**src/rtl/mdu.sv**
```systemverilog
// Iterative RV32M multiply/divide unit sitting beside the ALU in EX.
// Define MDU_FAST_MUL_EN to replace the 32-step multiplier with a single-cycle 33x33 signed multiply.
module mdu #(
    parameter int XLEN      = 32,
    parameter bit EARLY_OUT = 1'b1
) (
    input  logic            i_clk,
    input  logic            i_rst_n,
    input  logic            i_valid,
    input  logic [2:0]      i_funct3,
    input  logic [XLEN-1:0] i_op1,
    input  logic [XLEN-1:0] i_op2,
    input  logic            i_flush,
    output logic            o_ready,
    output logic            o_busy,
    output logic            o_valid,
    output logic [XLEN-1:0] o_result
);

    typedef enum logic [1:0] {IDLE, MUL, DIV, DONE} state_t;

    state_t      state;
    logic [4:0]  count;
    logic [1:0]  funct_q;
    logic        neg_res_q;
    logic        neg_rem_q;
    logic        special_q;
    logic [31:0] special_res_q;
    logic [63:0] prod_q;
    logic [31:0] mcand_q;
    logic [31:0] rem_q;
    logic [31:0] quo_q;
    logic [31:0] divisor_q;

    logic        op1_signed, op2_signed, neg1, neg2;
    logic [31:0] mag1, mag2;
    logic        div_zero, div_ovf, special;
    logic [31:0] special_res;

    // Operand decode at accept: signedness, magnitudes and the two divide corner cases.
    always_comb begin
        op1_signed = 1'b0;
        op2_signed = 1'b0;
        case (i_funct3)
            3'b001, 3'b100, 3'b110: begin
                op1_signed = 1'b1;
                op2_signed = 1'b1;
            end
            3'b010:  op1_signed = 1'b1;
            default: ;
        endcase
        neg1     = op1_signed & i_op1[31];
        neg2     = op2_signed & i_op2[31];
        mag1     = neg1 ? -i_op1 : i_op1;
        mag2     = neg2 ? -i_op2 : i_op2;
        div_zero = i_funct3[2] && (i_op2 == 32'h0);
        div_ovf  = i_funct3[2] && !i_funct3[0] &&
                   (i_op1 == 32'h8000_0000) && (i_op2 == 32'hFFFF_FFFF);
        special  = div_zero | div_ovf;
        if (div_zero)
            special_res = i_funct3[1] ? i_op1 : 32'hFFFF_FFFF;
        else
            special_res = i_funct3[1] ? 32'h0 : 32'h8000_0000;
    end

    logic [32:0] mul_sum;
    logic [63:0] mul_next, mul_signed;
    logic [31:0] mul_res;
    logic [32:0] div_shift, div_diff;
    logic        div_ge;
    logic [31:0] rem_next, quo_next, rem_signed, quo_signed, div_res;

    // One shift-add and one restoring-divide step; the final step's result feeds sign fix-up directly.
    always_comb begin
        mul_sum    = {1'b0, prod_q[63:32]} + (prod_q[0] ? {1'b0, mcand_q} : 33'h0);
        mul_next   = {mul_sum, prod_q[31:1]};
        mul_signed = neg_res_q ? -mul_next : mul_next;
        mul_res    = (funct_q == 2'b00) ? mul_signed[31:0] : mul_signed[63:32];

        div_shift  = {rem_q, quo_q[31]};
        div_ge     = div_shift >= {1'b0, divisor_q};
        div_diff   = div_shift - {1'b0, divisor_q};
        rem_next   = div_ge ? div_diff[31:0] : div_shift[31:0];
        quo_next   = {quo_q[30:0], div_ge};
        rem_signed = neg_rem_q ? -rem_next : rem_next;
        quo_signed = neg_res_q ? -quo_next : quo_next;
        div_res    = special_q ? special_res_q : (funct_q[1] ? rem_signed : quo_signed);
    end

`ifdef MDU_FAST_MUL_EN
    logic signed [32:0] fast_a, fast_b;
    logic signed [65:0] fast_prod;
    logic [31:0]        fast_res;

    always_comb begin
        fast_a    = {op1_signed & i_op1[31], i_op1};
        fast_b    = {op2_signed & i_op2[31], i_op2};
        fast_prod = fast_a * fast_b;
        fast_res  = (i_funct3[1:0] == 2'b00) ? fast_prod[31:0] : fast_prod[63:32];
    end

    logic unused_bits;
    assign unused_bits = ^{div_diff[32], fast_prod[65:64]};
`else
    logic unused_bits;
    assign unused_bits = div_diff[32];
`endif

    // Control FSM; o_valid and o_result are registered so o_valid is high exactly in DONE.
    always_ff @(posedge i_clk or negedge i_rst_n) begin
        if (!i_rst_n) begin
            state         <= IDLE;
            count         <= 5'd0;
            o_valid       <= 1'b0;
            o_result      <= 32'h0;
            funct_q       <= 2'b00;
            neg_res_q     <= 1'b0;
            neg_rem_q     <= 1'b0;
            special_q     <= 1'b0;
            special_res_q <= 32'h0;
            prod_q        <= 64'h0;
            mcand_q       <= 32'h0;
            rem_q         <= 32'h0;
            quo_q         <= 32'h0;
            divisor_q     <= 32'h0;
        end else begin
            o_valid <= 1'b0;
            case (state)
                IDLE: begin
                    if (i_valid && !i_flush) begin
                        funct_q       <= i_funct3[1:0];
                        neg_res_q     <= neg1 ^ neg2;
                        neg_rem_q     <= neg1;
                        special_q     <= special;
                        special_res_q <= special_res;
                        count         <= 5'd0;
                        if (!i_funct3[2]) begin
`ifdef MDU_FAST_MUL_EN
                            o_result <= fast_res;
                            o_valid  <= 1'b1;
                            state    <= DONE;
`else
                            prod_q  <= {32'h0, mag2};
                            mcand_q <= mag1;
                            state   <= MUL;
`endif
                        end else if (EARLY_OUT && special) begin
                            o_result <= special_res;
                            o_valid  <= 1'b1;
                            state    <= DONE;
                        end else begin
                            rem_q     <= 32'h0;
                            quo_q     <= mag1;
                            divisor_q <= mag2;
                            state     <= DIV;
                        end
                    end
                end
                MUL: begin
                    if (i_flush) begin
                        state <= IDLE;
                    end else begin
                        prod_q <= mul_next;
                        count  <= count + 5'd1;
                        if (count == 5'd31) begin
                            o_result <= mul_res;
                            o_valid  <= 1'b1;
                            state    <= DONE;
                        end
                    end
                end
                DIV: begin
                    if (i_flush) begin
                        state <= IDLE;
                    end else begin
                        rem_q  <= rem_next;
                        quo_q  <= quo_next;
                        count  <= count + 5'd1;
                        if (count == 5'd31) begin
                            o_result <= div_res;
                            o_valid  <= 1'b1;
                            state    <= DONE;
                        end
                    end
                end
                DONE:    state <= IDLE;
                default: state <= IDLE;
            endcase
        end
    end

    assign o_ready = (state == IDLE);
    assign o_busy  = ~o_ready;

endmodule
```
**config.mk**
```make
export PLATFORM = asap7
export DESIGN_NAME = mdu
export DESIGN_NICKNAME = d
export VERILOG_FILES = /design/src/rtl/mdu.sv
export SDC_FILE = /design/constraint.sdc
export NUM_CORES = 1
export LEC_CHECK = 0
export ABC_AREA = 1
export BUFFER_PORTS_ARGS = -buffer_cell BUFx4_ASAP7_75t_R
export CAP_MARGIN = 20
export CORE_MARGIN = 3
export CORE_UTILIZATION = 45
export CORNER = TC
export DETAILED_ROUTE_END_ITERATION = 10
export PLACE_DENSITY_LB_ADDON = 0.3
export SLEW_MARGIN = 10
export SYNTH_ARGS = -nofsm -noshare
export SYNTH_HDL_FRONTEND = slang
export SYNTH_SLANG_ARGS = --single-unit
```
**constraint.sdc**
```tcl
# times in ps, capacitances in fF
create_clock -name i_clk -period 735 [get_ports i_clk]
set_input_delay 73.5 -clock i_clk [delete_from_list [all_inputs] [get_ports i_clk]]
set_output_delay 73.5 -clock i_clk [all_outputs]
set_load 1 [all_outputs]
```
Word level (Yosys, flattened, before mapping) --
Index checks and enable logic that the tools add are counted.
Storage, ports and cells: flip-flop bits (word level) 269, input port bits 71, output and inout bits 35, logic and storage cells 128
Cells by class: add/sub/neg operators 8, magnitude comparators 1, equality and inequality tests 21, multiplexer cells 52, bitwise operators 7, reductions and logical operators 25
Operator list (count):
- $mux 32 | 27
- $mux 64 | 4
- $neg 32->32 | 4
- $pmux 32 s2 | 2
- $pmux 64 s2 | 1
- $pmux 32 s3 | 1
- $eq 32x32->1 const B | 2
- $neg 64->64 | 1
- $add 32x32->33 | 1
- $ge 33x32->1 | 1
- $logic_not 32->1 | 1
- $sub 32x32->32 | 1
- $ne 2x2->1 const B | 8
- $mux 5 | 2
- $pmux 5 s2 | 1
- $mux 1 | 8
- $mux 2 | 4
- $reduce_and 4->1 | 2
- $reduce_and 8->1 | 1
- $eq 3x3->1 const B | 2
- $pmux 2 s3 | 1
- $reduce_and 3->1 | 2
- $reduce_bool 2->1 | 3
- $add 5x1->5 const B | 1
- other kinds (21) | 33

Longest topological paths before layout --
Gate-level depths: netlist of run 1.
depth in word-level cells 9, mapped depth 24, gate-level depth less buffers 24

Worst setup path after synthesis of run 1 --
Ideal clock, no wire load.
path type register to register, start point register prod_q[0], end point register o_result[30], setup time 22.0 ps, arrival 535.1 ps, required time 713.0 ps, path slack 178.0 ps, stages on the path, launching flop included 21, buffers on the path 1, period minus slack after synthesis 557.0 ps, cells stage by stage DFFASRHQNx1 -> BUFx3 -> NOR3x1 -> FAx1 -> INVx1 -> NAND3x1 -> OAI21x1 -> AOI21x1 -> OAI21x1 -> XOR2x2 -> NOR3x1 -> NAND2x1 -> NOR2x1 -> NAND2x1 -> INVx1 -> NAND2x1 -> OAI21x1 -> XOR2x2 -> NAND2x1 -> AOI21x1 -> AOI21x1
Between the ends: word-level cells in the longest chain between the ends 8
RTL lines:
- from (decl) | line 29 | logic [63:0] prod_q;
- from (signal assigned) | line 143 | prod_q <= {32'h0, mag2};
- from (signal assigned) | line 163 | prod_q <= mul_next;
- $mux 32 * | line 75 | mul_sum = {1'b0, prod_q[63:32]} + (prod_q[0] ? {1'b0, mcand_q} : 33'h0);
- $add 32x32->33 * | line 75
- $neg 64->64 | line 77 | mul_signed = neg_res_q ? -mul_next : mul_next;
- $mux 64 * | line 77
- $mux 32 * | line 78 | mul_res = (funct_q == 2'b00) ? mul_signed[31:0] : mul_signed[63:32];
- $mux 32 * | line 165 | if (count == 5'd31) begin
- $mux 32 * | line 160 | if (i_flush) begin
- $pmux 32 s3 * | line 128 | case (state)
- to (signal assigned) | line 148 | o_result <= special_res;
- to (signal assigned) | line 166 | o_result <= mul_res;
- to (signal assigned) | line 180 | o_result <= div_res;
- to (decl) | line 17 | output logic [XLEN-1:0] o_result
Mark *: on every way between the ends. The rest lies on a longest branch, timed or not. The select of a mux whose other input is x is not followed. A chain may end at the register's enable or synchronous reset.

Worst setup path in the final report of run 1 --
start point register divisor_q[2], end point register o_result[26]
Between the ends: word-level cells in the longest chain between the ends 9, elaborated cells on any way between the ends 12, classes of those cells 3 x add/sub; 1 x order compare; 8 x mux
RTL lines:
- from (decl) | line 33 | logic [31:0] divisor_q;
- from (signal assigned) | line 154 | divisor_q <= mag2;
- $sub 32x32->32 / $ge 33x32->1 (equally long branches) | line 82, 81
- $mux 32 | line 83 | rem_next = div_ge ? div_diff[31:0] : div_shift[31:0];
- $neg 32->32 | line 85 | rem_signed = neg_rem_q ? -rem_next : rem_next;
- $mux 32 | line 85
- $mux 32 * (2 in series) | line 87 | div_res = special_q ? special_res_q : (funct_q[1] ? rem_signed : quo_signed);
- $mux 32 * | line 179 | if (count == 5'd31) begin
- $mux 32 * | line 173 | if (i_flush) begin
- $pmux 32 s3 * | line 128
Marks and branches as above.

==> out/summary.json, run 1 <==
{
  "drt_first_iter_violations": 691,
  "synthesis.instances": 3561,
  "ctsHoldBuffers": 1,
  "synth_xor_xnor_area_share_pct": 8.93,
  "drc": 0,
  "ys_dominant_reg_cell": "DFFASRHQNx1",
  "area.growth.synth_to_final_pct": 7.36,
  "status": "finished, final reports clean",
  "net-switching-power_mw": 1.85,
  "max-cap-violations": 0,
  "number_of_nets_with_antenna_violations_after_routing": 0,
  "tritoncts": "built",
  "floorplan.initialDensity_pct": 45.6,
  "ios": 106,
  "ys_seq_elements": 269,
  "wl_per_cell_um": 2.86,
  "cts_max_path_buffers": 3,
  "intPower_mw": 1.80,
  "number_of_post_cts_setup_repair_buffers": 0,
  "clk-insertion-delay-late_ps": 95,
  "worstHoldPathType": "in2reg",
  "detailed_place_hpwl_mm": 9.53,
  "clock_power_share_pct": 10.3,
  "synth_top_cells_by_count": "INVx1, NOR2x1, NAND2x1",
  "timing_max_transition_violations_final": 0,
  "die_width_um": 36.3,
  "vias_after_detailed_routing": 32500,
  "rsz0062_at_grt": "false",
  "layout_worst_path_cycle_share_pct": 87.8,
  "power.share.combinational_pct": 68.9,
  "num_rows": 111,
  "cts_htree_levels": 1,
  "worst_ir_drop_vdd_v": 0.00295,
  "timing_worst_setup_path_type": "reg2reg",
  "required_ps": 804,
  "final_nets": 3908,
  "post_drt_via_cell_ratio": 7.88,
  "worstPathMaxFanout": 57,
  "tritoncts.num_buffers": 18,
  "grt_pass1_wl_mm": 17.0,
  "timing.critical_path.to_type": "flip-flop",
  "ys_seq_area_share_pct": 24.7,
  "worst_ep_arrival_time_ps": 715,
  "setup_total_negative_slack_ps": 0,
  "drt_pre_antenna_iters": 5,
  "power.density_cell_area_nw_per_um2": 8230,
  "finalWirelength_mm": 11.8,
  "share_seq_of_total_power_pct": 20.9,
  "period_minus_slack_ps": 646,
  "hold_viol_final": 0,
  "globalRoute.totalOverflow": 0,
  "core_area_um2": 906,
  "cts.sink_count": 269,
  "syn_area_per_cell_um2": 0.116,
  "setup_viol": 0,
  "synth_area_leader_cell": "DFFASRHQNx1",
  "synthArstFlopShare_pct": 100,
  "skew_ps": 12.4,
  "nFillCells": 5039,
  "design_area_um2": 443,
  "drive_gt1_share_pct": 19.9,
  "yosys.cell_types.count": 43,
  "synthAdderAreaFrac_pct": 0.131,
  "synth-compound-area-share_pct": 27.5,
  "dr_wl_m3_mm": 5.57,
  "synth_comb_area_leader": "simple AND/OR/NAND/NOR gates",
  "global_route.usage.total_pct": 10.4,
  "netlist_area_um2": 413,
  "tightest_slew_ps": 288,
  "fp.dieArea_um2": 1320,
  "category_of_the_worst_setup_path_launch_point": "flip-flop",
  "normalized_max_slew_margin_pct": 10.1,
  "wirelength_m2_mm": 4.38,
  "gp_congestion": 0.628,
  "max_freq_mhz": 1550,
  "p_leak_nw": 343,
  "grt_max_degree": 107,
  "post-synth-top-count-cell": "INVx1",
  "post_cts_sizing": 0,
  "m4_routed_length_mm": 1.52,
  "die_y_um": 36.3,
  "detailed_place.area_um2": 435,
  "switching_share_pct": 50.8,
  "place.port_buffers": 105,
  "synthTopCellsByArea": "DFFASRHQNx1, NOR2x1, NAND2x1",
  "clockRootBuffer": "BUFx8",
  "clkSlewWorstSetupHoldPaths_ps": 18,
  "insertedDiodeCount": 0,
  "synth_top_area_share_pct": 24.7,
  "synth_warnings": 1,
  "grt_pass1_vias": 27300,
  "post_synth_and_or_nand_nor_area_fraction_pct": 30.3
}
[per-stage QoR]
stage                     std cells  total power, mW  util [%]  hold slack, ps  worst slack, ps
after CTS                      4122             3.63      48.8            8.04              108
after detailed placement       4089             3.25      47.9            59.7              108
after global routing           4125             3.78      48.9            14.0             70.7
after global placement         4089             3.24      47.9            59.4              108
after floorplan                3829             2.92         -            52.3              178
final                          4125             3.65      48.9            17.9             89.3
[metal layers]
layer  part of all wire, %  global-route usage (%)
M5                     2.9                    2.04
M2                      37                    25.5
M4                      13                    2.44
M6                  0.0085                       0
M3                      47                    20.4
M7                       0                       0
[cell families after synthesis]
group                    after synthesis
AO/OA/AOI/OAI                       1061
XOR/XNOR                             230
flip-flops                           269
AND/OR/NAND/NOR                     1345
buffers and inverters                652
other                                  1
adder cells (fa/ha/maj)                3
[cell usage in the layout, fill, tap and decap left out, drive strengths merged, types with 45 or more instances in the layout]
cell / n
INV: 493
NOR2: 476
NAND2: 403
AO21: 359
DFFASRHQN: 269
TIEHI: 269
AOI21: 243
OAI21: 239
XOR2: 187
BUF: 176
AND2: 159
OA21: 110
AND3: 102
OR3: 87
NAND3: 45
[final timing paths]
kind	start	to	slack, ps	cells after the start
worst max-delay path	divisor_q[2]$_DFFE_PN0P_	o_result[26]$_DFFE_PN0P_	89	20
max in group asynchronous	i_rst_n	quo_q[22]$_DFFE_PN0P_	531	4
min in group asynchronous	i_rst_n	rem_q[3]$_DFFE_PN0P_	18	3
worst max register to register	divisor_q[2]$_DFFE_PN0P_	o_result[26]$_DFFE_PN0P_	89	20
worst min register to register	special_res_q[13]$_DFFE_PN0P_	special_res_q[13]$_DFFE_PN0P_	59	1
worst min-delay path	i_funct3[0]	funct_q[0]$_DFFE_PN0P_	18	2
[power by group through the flow]
stage                     Combinational [mW]  Sequential (mW)  Clock (mW)
after floorplan                         2.22            0.698           0
after global placement                  2.47            0.768           0
after detailed placement                2.49            0.767           0
after CTS                               2.49            0.760       0.376
after global routing                    2.61            0.771       0.390
final                                   2.51            0.762       0.375
[registers in the layout, indices dropped and copies added, names as in the netlist]
name	flops
count	5
divisor_q	32
funct_q	2
mcand_q	32
neg_rem_q	1
neg_res_q	1
o_result	32
o_valid	1
prod_q	64
quo_q	32
rem_q	32
special_q	1
special_res_q	32
state	2
[layout make-up]
class | instances | area [µm²] | area share (%)
Tie cell | 269 | 11.8 | 2.65
Tap cell | 278 | 8.11 | 1.83
Clock buffer | 26 | 6.84 | 1.54
Inverter | 488 | 21.5 | 4.86
Sequential cell | 269 | 102 | 23.0
Clock inverter | 6 | 0.831 | 0.187
Multi-Input combinational cell | 2639 | 276 | 62.3
Timing Repair Buffer | 150 | 16.2 | 3.65
[critical path, cell delays in order (launching register included)]
cell	delay, ps
DFFASRHQNx1	90
INVx1	31
NOR2x1	22
OAI21x1	27
OAI21x1	26
AOI21x1	29
OAI21x1	20
AOI21x1	21
OAI21x1	14
BUFx10	35
NAND2x1	33
NAND2x1	28
NAND2x1	29
NOR2x1	19
NAND2x1	22
NOR2x2	18
AOI21x1	40
NOR3x1	27
OAI21x1	21
NAND2x1	16
AOI21x1	14
No activity file was read; power rests on OpenSTA's default activity.
==> run 2, diff against run 1 <==
--- a/config.mk
+++ b/config.mk
@@ -9,7 +9,7 @@
 export BUFFER_PORTS_ARGS = -buffer_cell BUFx4_ASAP7_75t_R
 export CAP_MARGIN = 20
 export CORE_MARGIN = 3
-export CORE_UTILIZATION = 45
+export CORE_UTILIZATION = 30
 export CORNER = TC
 export DETAILED_ROUTE_END_ITERATION = 10
 export PLACE_DENSITY_LB_ADDON = 0.3
==> out/summary.json, run 2 (same netlist as run 1, synthesis figures left out) <==
{
  "core_area": {"value": 1360, "unit": "µm²", "change": "+50%"},
  "tritoncts": "built",
  "max_freq": {"value": 1500, "unit": "MHz", "change": "-3.1%"},
  "timing_max_transition_violations_final": {"value": 0, "change": "unchanged"},
  "rsz0062_at_grt": "false",
  "p_leak": {"value": 342, "unit": "nW", "change": "-0.27%"},
  "layout_worst_path_cycle_share": {"value": 90.6, "unit": "%", "change": "+2.8 points"},
  "required": {"value": 816, "unit": "ps", "change": "+12 ps"},
  "cts_max_path_buffers": {"value": 3, "change": "unchanged"},
  "grt_use_m4": {"value": 2.06, "unit": "%", "change": "-0.38 points"},
  "timing.critical_path.to_type": "flip-flop",
  "gp_congestion": {"value": 0.595, "change": "-5.3%"},
  "clk-insertion-delay-late": {"value": 95, "unit": "ps", "change": "about the same"},
  "worstPathMaxFanout": {"value": 57, "change": "unchanged"},
  "global_route.usage.total": {"value": 8.21, "unit": "%", "change": "-2.2 points"},
  "dpl_worst_slack": {"value": 86.7, "unit": "ps", "change": "-21.2 ps"},
  "tightest_slew": {"value": 255, "unit": "ps", "change": "-32.5 ps"},
  "insertedDiodeCount": {"value": 0, "change": "unchanged"},
  "fin_ws": {"value": 69.0, "unit": "ps", "change": "-20.4 ps"},
  "grt.m2_usage": {"value": 20.3, "unit": "%", "change": "-5.2 points"},
  "timing_worst_setup_path_type": "reg2reg",
  "max-cap-violations": {"value": 0, "change": "unchanged"},
  "num_rows": {"value": 136, "change": "+23%"},
  "cts_htree_levels": {"value": 1, "change": "unchanged"},
  "drc": {"value": 0, "change": "unchanged"},
  "skew": {"value": 10.7, "unit": "ps", "change": "-1.74 ps"},
  "global_route.peak_usage_layer": "M2",
  "die_width": {"value": 43.1, "unit": "µm", "change": "+19%"},
  "drt_first_iter_violations": {"value": 630, "change": "-8.8%"},
  "multi_input_area": {"value": 276, "unit": "µm²", "change": "unchanged"},
  "post_drt_via_cell_ratio": {"value": 7.87, "change": "-0.19%"},
  "worst_ep_arrival_time": {"value": 747, "unit": "ps", "change": "+32 ps"},
  "ctsHoldBuffers": {"value": 1, "change": "unchanged"},
  "grt_pass1_vias": {"value": 27600, "change": "+1.4%"},
  "fp.dieArea": {"value": 1860, "unit": "µm²", "change": "+41%"},
  "clkSlewWorstSetupHoldPaths": {"value": 20, "unit": "ps", "change": "+2 ps"},
  "reg2regPathDepth": {"value": 21, "change": "+5.0%"},
  "power.density_cell_area": {"value": 8260, "unit": "nW/µm²", "change": "+0.37%"},
  "normalized_max_slew_margin": {"value": 20.3, "unit": "%", "change": "+10 points"},
  "layout_common_cells": "INVx1, NOR2x1, NAND2x1",
  "drive_gt1_share": {"value": 19.7, "unit": "%", "change": "-0.13 points"},
  "mostFrequentLayoutCell": "INVx1",
  "vias_after_detailed_routing": {"value": 32900, "change": "+1.2%"},
  "globalRoutem3Util": {"value": 16.4, "unit": "%", "change": "-4.0 points"},
  "number_of_nets_with_antenna_violations_after_routing": {"value": 0, "change": "unchanged"},
  "setup_viol": {"value": 0, "change": "unchanged"},
  "clockRootBuffer": "BUFx8",
  "largest_register": "prod_q",
  "wl_per_cell": {"value": 3.17, "unit": "µm", "change": "+11%"},
  "nFillCells": {"value": 6704, "change": "+33%"},
  "status": "finished, final reports clean",
  "globalRoute.totalOverflow": {"value": 0, "change": "unchanged"},
  "place.port_buffers": {"value": 105, "change": "unchanged"},
  "final_nets": {"value": 3903, "change": "-0.13%"},
  "detailed_place_hpwl": {"value": 10.6, "unit": "mm", "change": "+11%"},
  "worst_ir_drop_vdd": {"value": 0.00378, "unit": "V", "change": "+28%"},
  "category_of_the_worst_setup_path_launch_point": "flip-flop",
  "hold_viol_final": {"value": 0, "change": "unchanged"},
  "worstHoldPathType": "in2async",
  "grt_max_degree": {"value": 155, "change": "+45%"},
  "final-seq-area": {"value": 102, "unit": "µm²", "change": "unchanged"},
  "period_minus_slack": {"value": 666, "unit": "ps", "change": "+20.4 ps"},
  "drt_pre_antenna_iters": {"value": 4, "change": "-1"},
  "grt_pass1_wl": {"value": 18.6, "unit": "mm", "change": "+9.7%"},
  "area.growth.synth_to_final_pct": 7.66,
  "die_y": {"value": 43.1, "unit": "µm", "change": "+19%"},
  "setup_total_negative_slack": {"value": 0, "unit": "ps", "change": "unchanged"},
  "ios": {"value": 106, "change": "unchanged"},
  "finalWirelength": {"value": 13.2, "unit": "mm", "change": "+12%"},
  "largest_register_ff_count": {"value": 64, "change": "unchanged"},
  "number_of_post_cts_setup_repair_buffers": {"value": 0, "change": "unchanged"},
  "cts.sink_count": {"value": 269, "change": "unchanged"},
  "post_cts_sizing": {"value": 0, "change": "unchanged"},
  "tritoncts.num_buffers": {"value": 19, "change": "+1"},
  "floorplan.initialDensity": {"value": 30.4, "unit": "%", "change": "-15 points"}
}
==> run 2: critical path, cell delays in order, from the launching register on <==
cell and delay, ps:
DFFASRHQNx1 82, INVx1 39, NAND2x1 22, AOI21x1 23, AOI21x1 20, OAI21x1 24
INVx1 16, OAI21x1 13, NOR2x2 24, OAI21x1 14, BUFx10 34, NOR2x2 42
NAND2x2 31, NOR2x1 42, NAND2x1 28, INVx1 14, AOI21x1 25, NOR2x1 27
OA21x2 28, AO21x1 23, OAI21x1 22, AOI21x1 15
==> run 2: worst paths after layout <==
check                                         startpoint                             to  slack [ps]
setup / recovery                   rem_q[25]$_DFFE_PN0P_       o_result[18]$_DFFE_PN0P_          69
hold / removal                                   i_rst_n        mcand_q[28]$_DFFE_PN0P_          16
setup reg to reg                   rem_q[25]$_DFFE_PN0P_       o_result[18]$_DFFE_PN0P_          69
hold reg to reg            special_res_q[30]$_DFFE_PN0P_  special_res_q[30]$_DFFE_PN0P_          59
max in group asynchronous                        i_rst_n           rem_q[4]$_DFFE_PN0P_         529
min in group i_clk                              i_op1[0]         mcand_q[0]$_DFFE_PN0P_          19
==> run 2: area by class of cell <==
| cell class | count | share of cell area, % |
|---|---|---|
| tap | 341 | 2.24 |
| timing repair buffer | 144 | 3.57 |
| clock inverter | 9 | 0.269 |
| sequential | 269 | 22.9 |
| inverter | 488 | 4.85 |
| multi-input combinational | 2639 | 62.1 |
| clock buffer | 23 | 1.38 |
| tie | 269 | 2.65 |
==> run 2: layer usage <==
metal  vias up  wire (µm)
M7           -          0
M6           0          0
M5           0        271
M4         112       1390
M3        1965       6270
M2       19000       5320
M1       11800          -
==> run 2: power breakdown <==
group | internal (mW) | leakage, nW | switching [mW]
Combinational | 1.03 | 286 | 1.50
Clock | 0.183 | 10.8 | 0.185
Sequential | 0.561 | 44.9 | 0.207
==> run 2: metrics by stage <==
step | hold slack, ps | std cells | utilization [%] | power [mW] | area, µm²
after floorplan | 52.3 | 3829 | - | 2.92 | 425
after global placement | 59.3 | 4145 | 32.0 | 3.28 | 436
after detailed placement | 59.7 | 4145 | 32.0 | 3.29 | 436
after CTS | 9.93 | 4178 | 32.6 | 3.66 | 443
after global routing | 10.9 | 4182 | 32.7 | 3.80 | 445
final | 16.5 | 4182 | 32.7 | 3.67 | 445
